File: config.mk
export PLATFORM = asap7
export DESIGN_NAME = addru_pipe_seg
export DESIGN_NICKNAME = d
export VERILOG_FILES = /design/src/rtl/addru_pkg.sv /design/src/rtl/addru_seg.sv /design/src/rtl/addru_pipe_seg.sv
export SDC_FILE = /design/constraint.sdc
export NUM_CORES = 1
export LEC_CHECK = 0
export BUFFER_PORTS_ARGS = -buffer_cell BUFx2_ASAP7_75t_R
export CORE_ASPECT_RATIO = 0.6
export CORE_UTILIZATION = 50
export CORNER = BC
export CTS_BUF_LIST = BUFx8_ASAP7_75t_R
export DETAILED_ROUTE_END_ITERATION = 10
export PLACE_DENSITY = 0.77
export SYNTH_ARGS = -nofsm -noshare
export SYNTH_HDL_FRONTEND = slang
export SYNTH_SLANG_ARGS = --single-unit
File: constraint.sdc
# times in ps, capacitances in fF
create_clock -name clk -period 320 [get_ports clk]
set_input_delay 0 -clock clk [delete_from_list [all_inputs] [get_ports clk]]
set_output_delay 0 -clock clk [all_outputs]
set_load 3 [all_outputs]
File: src/rtl/addru_pkg.sv
// Shared sizing helpers for the segmented pipelined adder.
package addru_pkg;

   // Sanity limit on the width of one segment adder.
   localparam int unsigned MAX_SEG = 64;

   // Number of pipeline stages: ceil(width / seg).
   function automatic int unsigned stages_f(input int unsigned width, input int unsigned seg);
      return (width + seg - 1) / seg;
   endfunction

   // Width of segment k; only the last segment may be narrower than seg.
   function automatic int unsigned seg_w_f(input int unsigned width, input int unsigned seg,
                                           input int unsigned k);
      if (k + 1 < stages_f(width, seg)) begin
         return seg;
      end
      return width - seg * (stages_f(width, seg) - 1);
   endfunction

endpackage

File: src/rtl/addru_seg.sv
// Combinational SEG-bit ripple-carry adder used for one pipeline segment.
module addru_seg #(
   parameter int unsigned SEG = 4
) (
   input  logic [SEG-1:0] x,
   input  logic [SEG-1:0] y,
   input  logic           ci,
   output logic [SEG-1:0] s,
   output logic           co
);

   logic [SEG:0] c;

   // Bit-serial ripple: each carry feeds the next bit position.
   always_comb begin
      c    = '0;
      s    = '0;
      c[0] = ci;
      for (int unsigned i = 0; i < SEG; i++) begin
         s[i]   = x[i] ^ y[i] ^ c[i];
         c[i+1] = (x[i] & y[i]) | (c[i] & (x[i] ^ y[i]));
      end
   end

   assign co = c[SEG];

endmodule

File: src/rtl/addru_pipe_seg.sv
// Pipelined unsigned adder: WIDTH-bit operands, carry chain cut into SEG-bit
// segments with one register stage per segment and valid/ready on both sides.
// Optional macro ADDR_DMR_EN duplicates every segment adder and raises a sticky
// err flag when the duplicate disagrees with the primary on a stage load.
module addru_pipe_seg
   import addru_pkg::*;
#(
   parameter int unsigned WIDTH = 8,
   parameter int unsigned SEG   = 4
) (
   input  logic             clk,
   input  logic             rst,
   input  logic             in_valid,
   output logic             in_ready,
   input  logic [WIDTH-1:0] a,
   input  logic [WIDTH-1:0] b,
   output logic             out_valid,
   input  logic             out_ready,
   output logic [WIDTH:0]   sum,
   output logic             err
);

   localparam int unsigned STAGES = stages_f(WIDTH, SEG);

   if (WIDTH < 1 || SEG < 1 || SEG > WIDTH || SEG > MAX_SEG) begin : g_bad_cfg
      $error("addru_pipe_seg: unsupported WIDTH/SEG combination");
   end

   // Per-stage state: valid, carry out of the segment, partial sum (low bits),
   // and the still-unprocessed operand bits shifted down to bit 0.
   logic [STAGES-1:0] v_q;
   logic [STAGES-1:0] c_q;
   logic [WIDTH-1:0]  a_q [STAGES];
   logic [WIDTH-1:0]  b_q [STAGES];
   logic [WIDTH-1:0]  p_q [STAGES];

   // Values each stage would capture on its next advance.
   logic [STAGES-1:0] v_in;
   logic [STAGES-1:0] c_nx;
   logic [WIDTH-1:0]  a_nx [STAGES];
   logic [WIDTH-1:0]  b_nx [STAGES];
   logic [WIDTH-1:0]  p_nx [STAGES];

   // adv[k]: stage k may load this cycle; adv[STAGES] is the consumer.
   logic [STAGES:0]   adv;

`ifdef ADDR_DMR_EN
   logic [STAGES-1:0] mis;
`endif

   // Ready ripples backwards: a stage moves if it is empty or the next one moves.
   always_comb begin
      adv         = '0;
      adv[STAGES] = out_ready;
      for (int k = int'(STAGES) - 1; k >= 0; k--) begin
         adv[k] = !v_q[k] || adv[k+1];
      end
   end

   for (genvar k = 0; k < STAGES; k++) begin : g_stage
      localparam int unsigned LO = SEG * k;
      localparam int unsigned LW = seg_w_f(WIDTH, SEG, k);

      logic             c_in;
      logic [WIDTH-1:0] a_in;
      logic [WIDTH-1:0] b_in;
      logic [WIDTH-1:0] p_in;
      logic [LW-1:0]    seg_s;
      logic             seg_co;

      if (k == 0) begin : g_head
         assign v_in[k] = in_valid;
         assign c_in    = 1'b0;
         assign a_in    = a;
         assign b_in    = b;
         assign p_in    = '0;
      end else begin : g_tail
         assign v_in[k] = v_q[k-1];
         assign c_in    = c_q[k-1];
         assign a_in    = a_q[k-1];
         assign b_in    = b_q[k-1];
         assign p_in    = p_q[k-1];
      end

      addru_seg #(
         .SEG (LW)
      ) u_prim (
         .x  (a_in[LW-1:0]),
         .y  (b_in[LW-1:0]),
         .ci (c_in),
         .s  (seg_s),
         .co (seg_co)
      );

      assign c_nx[k] = seg_co;
      assign a_nx[k] = a_in >> LW;
      assign b_nx[k] = b_in >> LW;
      assign p_nx[k] = p_in | (WIDTH'(seg_s) << LO);

`ifdef ADDR_DMR_EN
      logic [LW-1:0] dup_s;
      logic          dup_co;

      // Shadow copy; attributes stop synthesis from merging it with u_prim.
      (* dont_touch = "true", keep = "true" *)
      addru_seg #(
         .SEG (LW)
      ) u_dup (
         .x  (a_in[LW-1:0]),
         .y  (b_in[LW-1:0]),
         .ci (c_in),
         .s  (dup_s),
         .co (dup_co)
      );

      assign mis[k] = v_in[k] && ({dup_co, dup_s} != {seg_co, seg_s});
`endif
   end

   // Stage registers: valid follows every advance, data only loads with valid input.
   always_ff @(posedge clk or posedge rst) begin
      if (rst) begin
         v_q <= '0;
         c_q <= '0;
         for (int unsigned k = 0; k < STAGES; k++) begin
            a_q[k] <= '0;
            b_q[k] <= '0;
            p_q[k] <= '0;
         end
      end else begin
         for (int unsigned k = 0; k < STAGES; k++) begin
            if (adv[k]) begin
               v_q[k] <= v_in[k];
               if (v_in[k]) begin
                  c_q[k] <= c_nx[k];
                  a_q[k] <= a_nx[k];
                  b_q[k] <= b_nx[k];
                  p_q[k] <= p_nx[k];
               end
            end
         end
      end
   end

`ifdef ADDR_DMR_EN
   logic err_q;

   // Sticky fault flag: set when any stage loads a result its duplicate disputes.
   always_ff @(posedge clk or posedge rst) begin
      if (rst) begin
         err_q <= 1'b0;
      end else if (|(mis & adv[STAGES-1:0])) begin
         err_q <= 1'b1;
      end
   end

   assign err = err_q;
`else
   assign err = 1'b0;
`endif

   assign in_ready  = adv[0];
   assign out_valid = v_q[STAGES-1];
   assign sum       = {c_q[STAGES-1], p_q[STAGES-1]};

endmodule

==> impl_results.md, run 1 <==
- Status: finished, violations left
- Failing checks: hold timing
- Pin count of the biggest net entering global routing: 25
- Hold Crit Class: input port to async pin
- # setup viols final: 0
- Iter 0 DRT Violations: 37
- Worst Setup EP: sum[7]
- Largest family of logic cells by synthesized area: compound AO/OA/AOI/OAI gates
- Achievable Freq: 4920 MHz
- Share of cells above drive strength 1: 49.0%
- Reg2Reg Launch Point: g_stage[1].b_in[0]
- Synth unique cells: 19
- Setup Crit Path Kind: flip-flop to flip-flop
- Via density: 5.29
- All-Layer GR Usage: 6.52%
- Syn_area_per_cell: 0.153 um^2
- Yosys reg bits: 24
- Wire per inst: 1.32 um
- Core Area: 33.1 um^2
- Std cell rows: 16
- Setup TNS: 0 ps
- CTS buffer count: 3
- Crit end category: flip-flop
- Critical path origin: g_stage[1].b_in[0]
- Synth Cell Area: 17.8 um^2
- Slew Viols, Final: 0
- Num ports: 32
- Clk sinks: 24
- Area share of the largest cell type after synthesis: 51.0%
- Post-synthesis instance total: 117
- Clk buf depth: 2
- Grt ovf: 0
- First-pass GRT wire length: 537 um
- DRC: 0
- Critical Path AT: 224 ps
- Worst skew pair latency: 35 ps
- I/O Buffers: 30
- Drt first pass iters: 2
- Hold Violations, Final: 3
- Die area: 64.4 um^2
- Hold_ws: -1.81 ps
- Die Ht: 6.63 um
- Final Power: 379 uW
- Reg2Reg Depth: 9
- Layout Area Growth over Synthesis: 35.9%
- Max-cap viol count: 0
- Crit path time final: 203 ps
- Vias: 1,217
- Clk slew on worst S/H paths: 14 ps
- ANT nets after route: 0
- Max VDD drop: 4.81 mV
- Synth async-reset ratio: 100%
- Top cells by count, synth: INVx1 (26), DFFASRHQNx1 (24), OA21x2 (19), AOI21x1 (13), OR2x2 (8)
- Seq/Total Area, Yosys: 51.0%
- # diodes: 0
- Syn. warnings: 1
- Fill cells: 189
- CTS tree: built
- Via count of the first global-routing pass: 1,220
- Worst setup SP type: flip-flop
- GPL Wtd Cong: 0.494
- Xor/xnor share of the synthesized area: 0%
- CP Data Required Time: 340 ps
- Cell type with the largest total area after synthesis: DFFASRHQNx1
- Detailed placer's ending HPWL: 225 um
- H-tree depth: 1
- Worst-path fanout max: 2
- Root buffer cell: BUFx8
- FF-to-FF End: sum[7]
- Part of the cycle the worst path needs: 63.5%
- Post-synthesis adder-cell area fraction: 8.01%
- Ys flop type: DFFASRHQNx1
- RSZ-0062 raised after global routing: no
- Initial Util: 53.9%
- Count leader, synth: INVx1
- Worst slew pin tran: 152 ps
- Compound-Gate Fraction of Synth Area: 21.2%
- R2r setup slk: 117 ps
- Leak: 12.0 nW
- Power per standard cell area: 15,600 mW/mm^2
- Slew HR: 52.4%
- Synth top area cells: DFFASRHQNx1 (51%), OA21x2 (11%), AOI21x1 (8.5%), FAx1 (8.0%), INVx1 (6.4%)
- Fin nets: 226
- Simple-Gate Fraction of Synth Area: 9.97%
- Postcts setup bufs: 0
- Die Span X: 9.71 um
- Layout Skew: 1.97 ps
- WL final: 303 um
## cell type report
class                      instances  area [um^2]  area share, %
inverter                          26         1.14           4.69
timing repair buffer              59         4.30           17.7
clock buffer                       4        0.700           2.88
tap                               32        0.933           3.85
sequential                        24         9.10           37.5
tie                               25         1.09           4.51
multi-input combinational         60         7.00           28.8
## routing by layer
| layer | track usage [%] | routed length (um) | part of all wire [%] |
|---|---|---|---|
| M3 | 13.9 | 156 | 51 |
| M6 | 0 | 0 | 0 |
| M2 | 12.5 | 101 | 33 |
| M5 | 2.66 | 19 | 6.3 |
| M7 | 0 | 0 | 0 |
| M4 | 2.84 | 25 | 8.3 |
## metrics by stage
step	setup slack, ps	utilization, %	std cells	hold WS [ps]	area, um^2
6_report	117	73.2	230	-1.81	24.3
5_1_grt	105	73.2	230	1.28	24.3
4_1_cts	117	73.2	230	1.11	24.3
3_5_place_dp	119	64.7	197	12.6	21.4
3_3_place_gp	122	64.7	197	11.9	21.4
2_1_floorplan	127	-	140	-4.34	18.9
## what timing repair did
item | in CTS | in global routing
hold buffers | 29 | 0
gates resized for setup | 0 | 0
hold endpoints to repair | 14 | 0
endpoints found under the setup margin | 0 | 0
## logic make-up (layout without fill, tap and decap cells)
family | after synthesis | in the layout
and+or+nand+nor | 19 | 19
buffers and inverters | 31 | 89
adders and majority gates | 7 | 7
AOI/OAI and AO/OA | 34 | 34
other | 2 | 25
DFF | 24 | 24
## critical path, cell delays in order, from the launching register on
cell and delay (ps):
DFFASRHQNx1 39, INVx1 13, FAx1 20, INVx1 12
FAx1 16, INVx1 12, FAx1 16, INVx1 12
FAx1 37, AOI21x1 11
## where the power goes
part | switching, mW | internal [mW] | total [mW]
clock network | 0.0345 | 0.0566 | 0.0911
registers | 0.0160 | 0.138 | 0.154
logic | 0.0692 | 0.0651 | 0.134
## flip-flops by register name (all words and copies together) (netlist names)
name          count
sum               8
g_stage.a_in      4
g_stage.b_in      4
g_stage.p_in      4
c_q               2
v_q               2
## worst min path at each step
stage	from	to
finish	rst	g_stage[1].p_in[3]
global placement	out_ready	v_q[1]
global route	b[3]	c_q[0]
CTS	b[3]	c_q[0]
detailed placement	out_ready	v_q[1]
floorplan	out_ready	v_q[1]
## cell usage in the layout, fill, tap and decap left out
cell type,netlist,layout
BUFx2,2,59
INVx1,26,26
DFFASRHQNx1,24,24
TIEHIx1,1,24
OA21x2,19,19
AOI21x1,13,13
OR2x2,8,8
FAx1,7,7
AND2x2,4,4
BUFx8,0,4
NOR2x1,2,2
NAND2x1,2,2
NOR2x2,1,1
OR3x1,1,1
NAND2x2,1,1
OA31x2,1,1
OAI21x1,1,1
TIELOx1,1,1
Power figures use the tool's default switching activity.
==> inputs of run 2 (changes only) <==
- PLACE_DENSITY: 0.77 -> 0.8
- clock period: 320 -> 170 ps (I/O delays scaled with it)
==> impl_results.md, run 2 (synthesis results as in run 1) <==
- Worst slew pin tran: 147 ps (-5.20 ps)
- Layout Skew: 1.97 ps (-0.0000700 ps)
- Most common cell after layout, fill and taps aside: BUFx2
- Placed cell count: 198 (+0.51%)
- DRC: 0 (unchanged)
- CP Cell Sequence: INVx2 -> FAx1 -> INVx1 -> FAx1 -> INVx1 -> FAx1 -> INVx1 -> FAx1 -> AOI21x1
- Wire per inst: 1.35 um (+2.4%)
- Via density: 5.40 (+2.0%)
- CP Data Required Time: 190 ps (-150 ps)
- Power per standard cell area: 29,500 mW/mm^2 (+89%)
- Failing checks: hold timing, setup timing
- Max FFs per register: 8 (unchanged)
- RSZ-0062 raised after global routing: yes
- Final worst slack: -30.4 ps (-147 ps)
- Std cell rows: 16 (unchanged)
- Hold_ws: -1.91 ps (-0.101 ps)
- Status: finished, violations left
- Die Ht: 6.63 um (unchanged)
- Multi-input gate area: 7.00 um^2 (unchanged)
- Final Power: 714 uW (+88%)
- CP max stage delay: 43 ps (+3 ps)
- Num ports: 32 (unchanged)
- Root buffer cell: BUFx8
- Worst setup SP type: flip-flop
- ANT nets after route: 0 (unchanged)
- Final core occ: 73.1% (-0.13 points)
- Grt ovf: 0 (unchanged)
- Achievable Freq: 4990 MHz (+1.4%)
- Pin count of the biggest net entering global routing: 25 (unchanged)
- Max VDD drop: 7.58 mV (+57%)
- Hold Crit Class: input port to async pin
- Crit path buf inv count: 4 (unchanged)
- Clk buf depth: 2 (unchanged)
- # setup viols final: 3 (+3)
- CTS buffer count: 3 (unchanged)
- First-pass GRT wire length: 540 um (+0.56%)
- R2r setup slk: -30 ps (-147 ps)
- Setup TNS: -36.4 ps (-36.4 ps)
- FF/Latch Area: 9.10 um^2 (unchanged)
- Worst-path fanout max: 2 (unchanged)
- Hold Violations, Final: 7 (+4)
- Leak: 12.0 nW (about the same)
- I/O Buffers: 30 (unchanged)
- Share of cells above drive strength 1: 49.2% (+0.25 points)
- H-tree depth: 1 (unchanged)
- Die Span X: 9.71 um (unchanged)
- Clk sinks: 24 (unchanged)
- # diodes: 0 (unchanged)
- Iter 0 DRT Violations: 41 (+11%)
- WL final: 309 um (+2.0%)
- Via count of the first global-routing pass: 1,279 (+4.8%)
- Vias: 1,236 (+1.6%)
- Layout Area Growth over Synthesis: 35.7%
- CTS tree: built
- Crit end category: flip-flop
- Crit path time final: 200 ps (-2.73 ps)
- Max-cap viol count: 0 (unchanged)
- Detailed placer's ending HPWL: 231 um (+2.4%)
- Finished Layout Cells: 229 (-0.43%)
- Commonest cells after routing, fill and taps aside: BUFx2 (57), INVx1 (25), DFFASRHQNx1 (24), TIEHIx1 (24), OA21x2 (19)
- Most used cell, CP: FAx1
- All-Layer GR Usage: 6.61% (+0.093 points)
- Slew HR: 54.0% (+1.6 points)
- Fill cells: 180 (-4.8%)
- GPL Wtd Cong: 0.487 (-1.5%)
- Die area: 64.4 um^2 (unchanged)
- Postcts setup bufs: 0 (unchanged)
- Setup Crit Path Kind: flip-flop to flip-flop
- Critical Path AT: 221 ps (-3 ps)
- Fin nets: 225 (-0.44%)
- Top cell family by delay on the critical path: adder cells
- Drt first pass iters: 3 (+1)
- Worst skew pair latency: 35 ps (about the same)
- Part of the cycle the worst path needs: 118% (+54 points)
- Clk slew on worst S/H paths: 13 ps (about the same)
- Slew Viols, Final: 0 (unchanged)
- Initial Util: 53.9% (unchanged)
- Core Area: 33.1 um^2 (unchanged)
- CP max stage cell: DFFASRHQNx1
-- run 2: changes by cell type in the layout (fill, tap and decap cells not counted), sizes merged --
cell / delta
BUF: -1
-- run 2: area by class of cell --
cell class                      instances  area share, %
Clock buffer                            4           2.89
Inverter                               26           4.76
Multi-Input combinational cell         60           28.9
Tie cell                               25           4.52
Timing Repair Buffer                   58           17.5
Tap cell                               32           3.85
Sequential cell                        24           37.6
-- run 2: routing by layer --
| layer | routed length, um | GRT usage [%] | vias to the layer above |
|---|---|---|---|
| M3 | 160 | 14.2 | 69 |
| M1 | - | - | 474 |
| M6 | 0 | 0 | 0 |
| M5 | 16 | 2.38 | 0 |
| M7 | 0 | 0 | - |
| M4 | 25 | 2.78 | 23 |
| M2 | 106 | 13.0 | 670 |
-- run 2: power breakdown --
group	leakage (nW)	switching (mW)	total (mW)	internal, mW
Clock	0.609	0.0651	0.172	0.106
Sequential	2.96	0.0278	0.287	0.259
Combinational	8.46	0.134	0.256	0.122
-- run 2: through the flow --
step,cell area (um^2),worst slack (ps)
5_1_grt,24.2,-39.6
2_1_floorplan,18.9,-23.0
4_1_cts,24.2,-31.3
6_report,24.2,-30.4
3_5_place_dp,21.5,-30.5
3_3_place_gp,21.5,-27.6
-- run 2: worst paths after layout --
path / startpoint / to / cells past startpoint
worst max-delay path: g_stage[1].b_in[0] / sum[7] / 9
worst min-delay path: rst / g_stage[1].p_in[3] / 2
worst max register to register: g_stage[1].b_in[0] / sum[7] / 9
worst min register to register: g_stage[1].p_in[1] / g_stage[1].p_in[1] / 1
max in group asynchronous: rst / sum[0] / 2
min in group clk: b[3] / c_q[0] / 4
-- run 2: what timing repair did --
| item | in CTS | in global routing |
|---|---|---|
| setup endpoints to repair | 3 | 3 |
| hold endpoints to repair | 14 | 0 |
| gates resized for setup | 1 | 0 |
| cloned | 0 | 0 |
| hold buffers | 27 | 0 |
==> inputs of run 3 (changes only) <==
- CORE_UTILIZATION: 50 -> 35
- PLACE_DENSITY: 0.8 -> 0.6
==> impl_results.md, run 3 (synthesis results as in run 1) <==
- Layout Area Growth over Synthesis: 36.9%
- First-pass GRT wire length: 534 um (-1.1%)
- Via density: 5.18 (-3.9%)
- Reg2Reg Depth: 9 (unchanged)
- Via count of the first global-routing pass: 1,293 (+1.1%)
- Achievable Freq: 5000 MHz (+0.26%)
- I/O Buffers: 30 (unchanged)
- Clk sinks: 24 (unchanged)
- Fin area: 24.4 um^2 (+0.90%)
- Leak: 12.0 nW (-0.38%)
- Setup Crit Path Kind: flip-flop to flip-flop
- Logic pwr share: 37.3% (+1.5 points)
- CP max stage cell: DFFASRHQNx1
- Wire per inst: 1.28 um (-5.3%)
- Initial Util: 36.0% (-18 points)
- Crit end category: flip-flop
- CTS buffer count: 3 (unchanged)
- Worst slew pin tran: 147 ps (-0.202 ps)
- Critical path origin: g_stage[1].b_in[0]
- FF/Latch Area: 9.10 um^2 (unchanged)
- Std cell rows: 20 (+4)
- Hold Crit Class: input port to flip-flop
- Clk slew on worst S/H paths: 12 ps (about the same)
- Register share of total power: 41.9% (+1.8 points)
- Crit path buf inv count: 4 (unchanged)
- Placed instance area: 21.8 um^2 (+1.1%)
- Drt first pass iters: 4 (+1)
- Fin nets: 227 (+0.89%)
- Internal power: 463 uW (-5.0%)
- R2r setup slk: -30 ps (about the same)
- Root buffer cell: BUFx8
- Levels on crit path: 9 (unchanged)
- Layout Skew: 1.21 ps (-0.762 ps)
- CP Cell Sequence: INVx2 -> FAx1 -> INVx1 -> FAx1 -> INVx1 -> FAx1 -> INVx1 -> FAx1 -> AOI21x1
- Vias: 1,234 (-0.16%)
- Grt ovf: 0 (unchanged)
- FF-to-FF End: sum[7]
- Worst skew pair latency: 34 ps (about the same)
- GPL Wtd Cong: 0.494 (+1.4%)
- Slew Viols, Final: 0 (unchanged)
- Hold Violations, Final: 0 (-7)
- Fill cells: 284 (+58%)
- # diodes: 0 (unchanged)
- Top cell family by delay on the critical path: adder cells
- Most common cell after layout, fill and taps aside: BUFx2
- Reg2Reg Launch Point: g_stage[1].b_in[0]
- Power share of the clock group: 20.8% (-3.2 points)
- RSZ-0062 raised after global routing: yes
- DRC: 0 (unchanged)
- # setup viols final: 3 (unchanged)
- CTS tree: built
- Switch Pwr: 224 uW (-1.2%)
- Pin count of the biggest net entering global routing: 25 (unchanged)
- Part of the cycle the worst path needs: 118% (-0.31 points)
- Final worst slack: -29.9 ps (+0.522 ps)
- Die Span X: 11.2 um (+16%)
- Worst Setup EP: sum[7]
- Detailed placer's ending HPWL: 226 um (-2.0%)
- Status: finished, violations left
- Slew HR: 54.1% (+0.063 points)
- Final Power: 687 uW (-3.8%)
- Num ports: 32 (unchanged)
- All-Layer GR Usage: 4.88% (-1.7 points)
- Postcts setup bufs: 0 (unchanged)
- Failing checks: setup timing
- Worst-path fanout max: 2 (unchanged)
- Max-cap viol count: 0 (unchanged)
- Worst setup SP type: flip-flop
- Critical Path AT: 220 ps (about the same)
- Most used cell, CP: FAx1
- Iter 0 DRT Violations: 14 (-66%)
- Sw frac: 32.6% (+0.86 points)
- Die area: 84.5 um^2 (+31%)
- CP Data Required Time: 190 ps (about the same)
- Power per standard cell area: 28,100 mW/mm^2 (-4.7%)
- Max VDD drop: 8.11 mV (+7.0%)
- Clk buf depth: 2 (unchanged)
- Die Ht: 7.53 um (+14%)
- Max FFs per register: 8 (unchanged)
- H-tree depth: 1 (unchanged)
- WL final: 304 um (-1.6%)
- Hold_ws: 1.20 ps (+3.11 ps)
- Crit path time final: 200 ps (-0.522 ps)
- Commonest cells after routing, fill and taps aside: BUFx2 (59), INVx1 (24), DFFASRHQNx1 (24), TIEHIx1 (24), OA21x2 (19)
- Core Area: 49.6 um^2 (+50%)
- CP max stage delay: 42 ps (about the same)
- Multi-input gate area: 7.00 um^2 (unchanged)
- Share of cells above drive strength 1: 50.0% (+0.76 points)
- ANT nets after route: 0 (unchanged)
[run 3: cell count changes in the layout (fill, tap and decap cells not counted), sizes merged]
cell / before / now
BUF: 62 / 63
[run 3: power by group through the flow]
stage               combinational, mW  sequential (mW)  clock, mW
detailed placement              0.240            0.292          0
floorplan                       0.189            0.288          0
CTS                             0.258            0.288      0.145
global placement                0.238            0.291          0
global route                    0.270            0.291      0.150
finish                          0.256            0.288      0.143
[run 3: what timing repair did]
| action | CTS | global route |
|---|---|---|
| endpoints found under the setup margin | 3 | 3 |
| endpoints found under the hold margin | 14 | 0 |
| gates resized for setup | 2 | 0 |
| hold buffers | 29 | 0 |
| pin swaps | 0 | 0 |
[run 3: final cells by class]
| type | count | share of cell area [%] |
|---|---|---|
| inverter | 26 | 4.77 |
| clock buffer | 3 | 2.15 |
| tie | 25 | 4.47 |
| sequential | 24 | 37.2 |
| tap | 40 | 4.77 |
| multi-input combinational | 60 | 28.6 |
| timing repair buffer | 60 | 18.0 |
[run 3: worst reg2reg max path, delay by kind of cell, from the launching register on]
kind,cells,stage delay (ps)
buf+inv,4,45
compound gates,1,11
flops,1,42
fa+ha+maj,4,88
[run 3: worst min-delay path by stage]
stage | start | to | slack [ps] | cells past startpoint
after global routing | a[0] | g_stage[1].p_in[0] | 2 | 4
after floorplan | out_ready | v_q[1] | -4 | 1
after detailed placement | out_ready | v_q[1] | 12 | 2
after global placement | out_ready | v_q[1] | 12 | 2
final | b[3] | c_q[0] | 1 | 4
after CTS | b[3] | c_q[0] | 2 | 4
[run 3: metrics by stage]
step	cells	TNS [ps]	setup slack, ps	utilization, %
2_1_floorplan	140	-23.0	-23.0	-
3_3_place_gp	206	-32.6	-28.5	43.9
3_5_place_dp	206	-36.5	-30.2	43.9
4_1_cts	238	-37.0	-30.9	49.3
5_1_grt	238	-60.0	-39.7	49.3
6_report	238	-35.1	-29.9	49.3
[run 3: metal layers]
metal	global-route usage [%]	wire [um]	vias to the layer above
M1	-	-	477
M2	10.2	112	675
M3	9.61	147	61
M4	2.80	30	21
M5	1.40	13	0
M6	0	0	0
M7	0	0	-
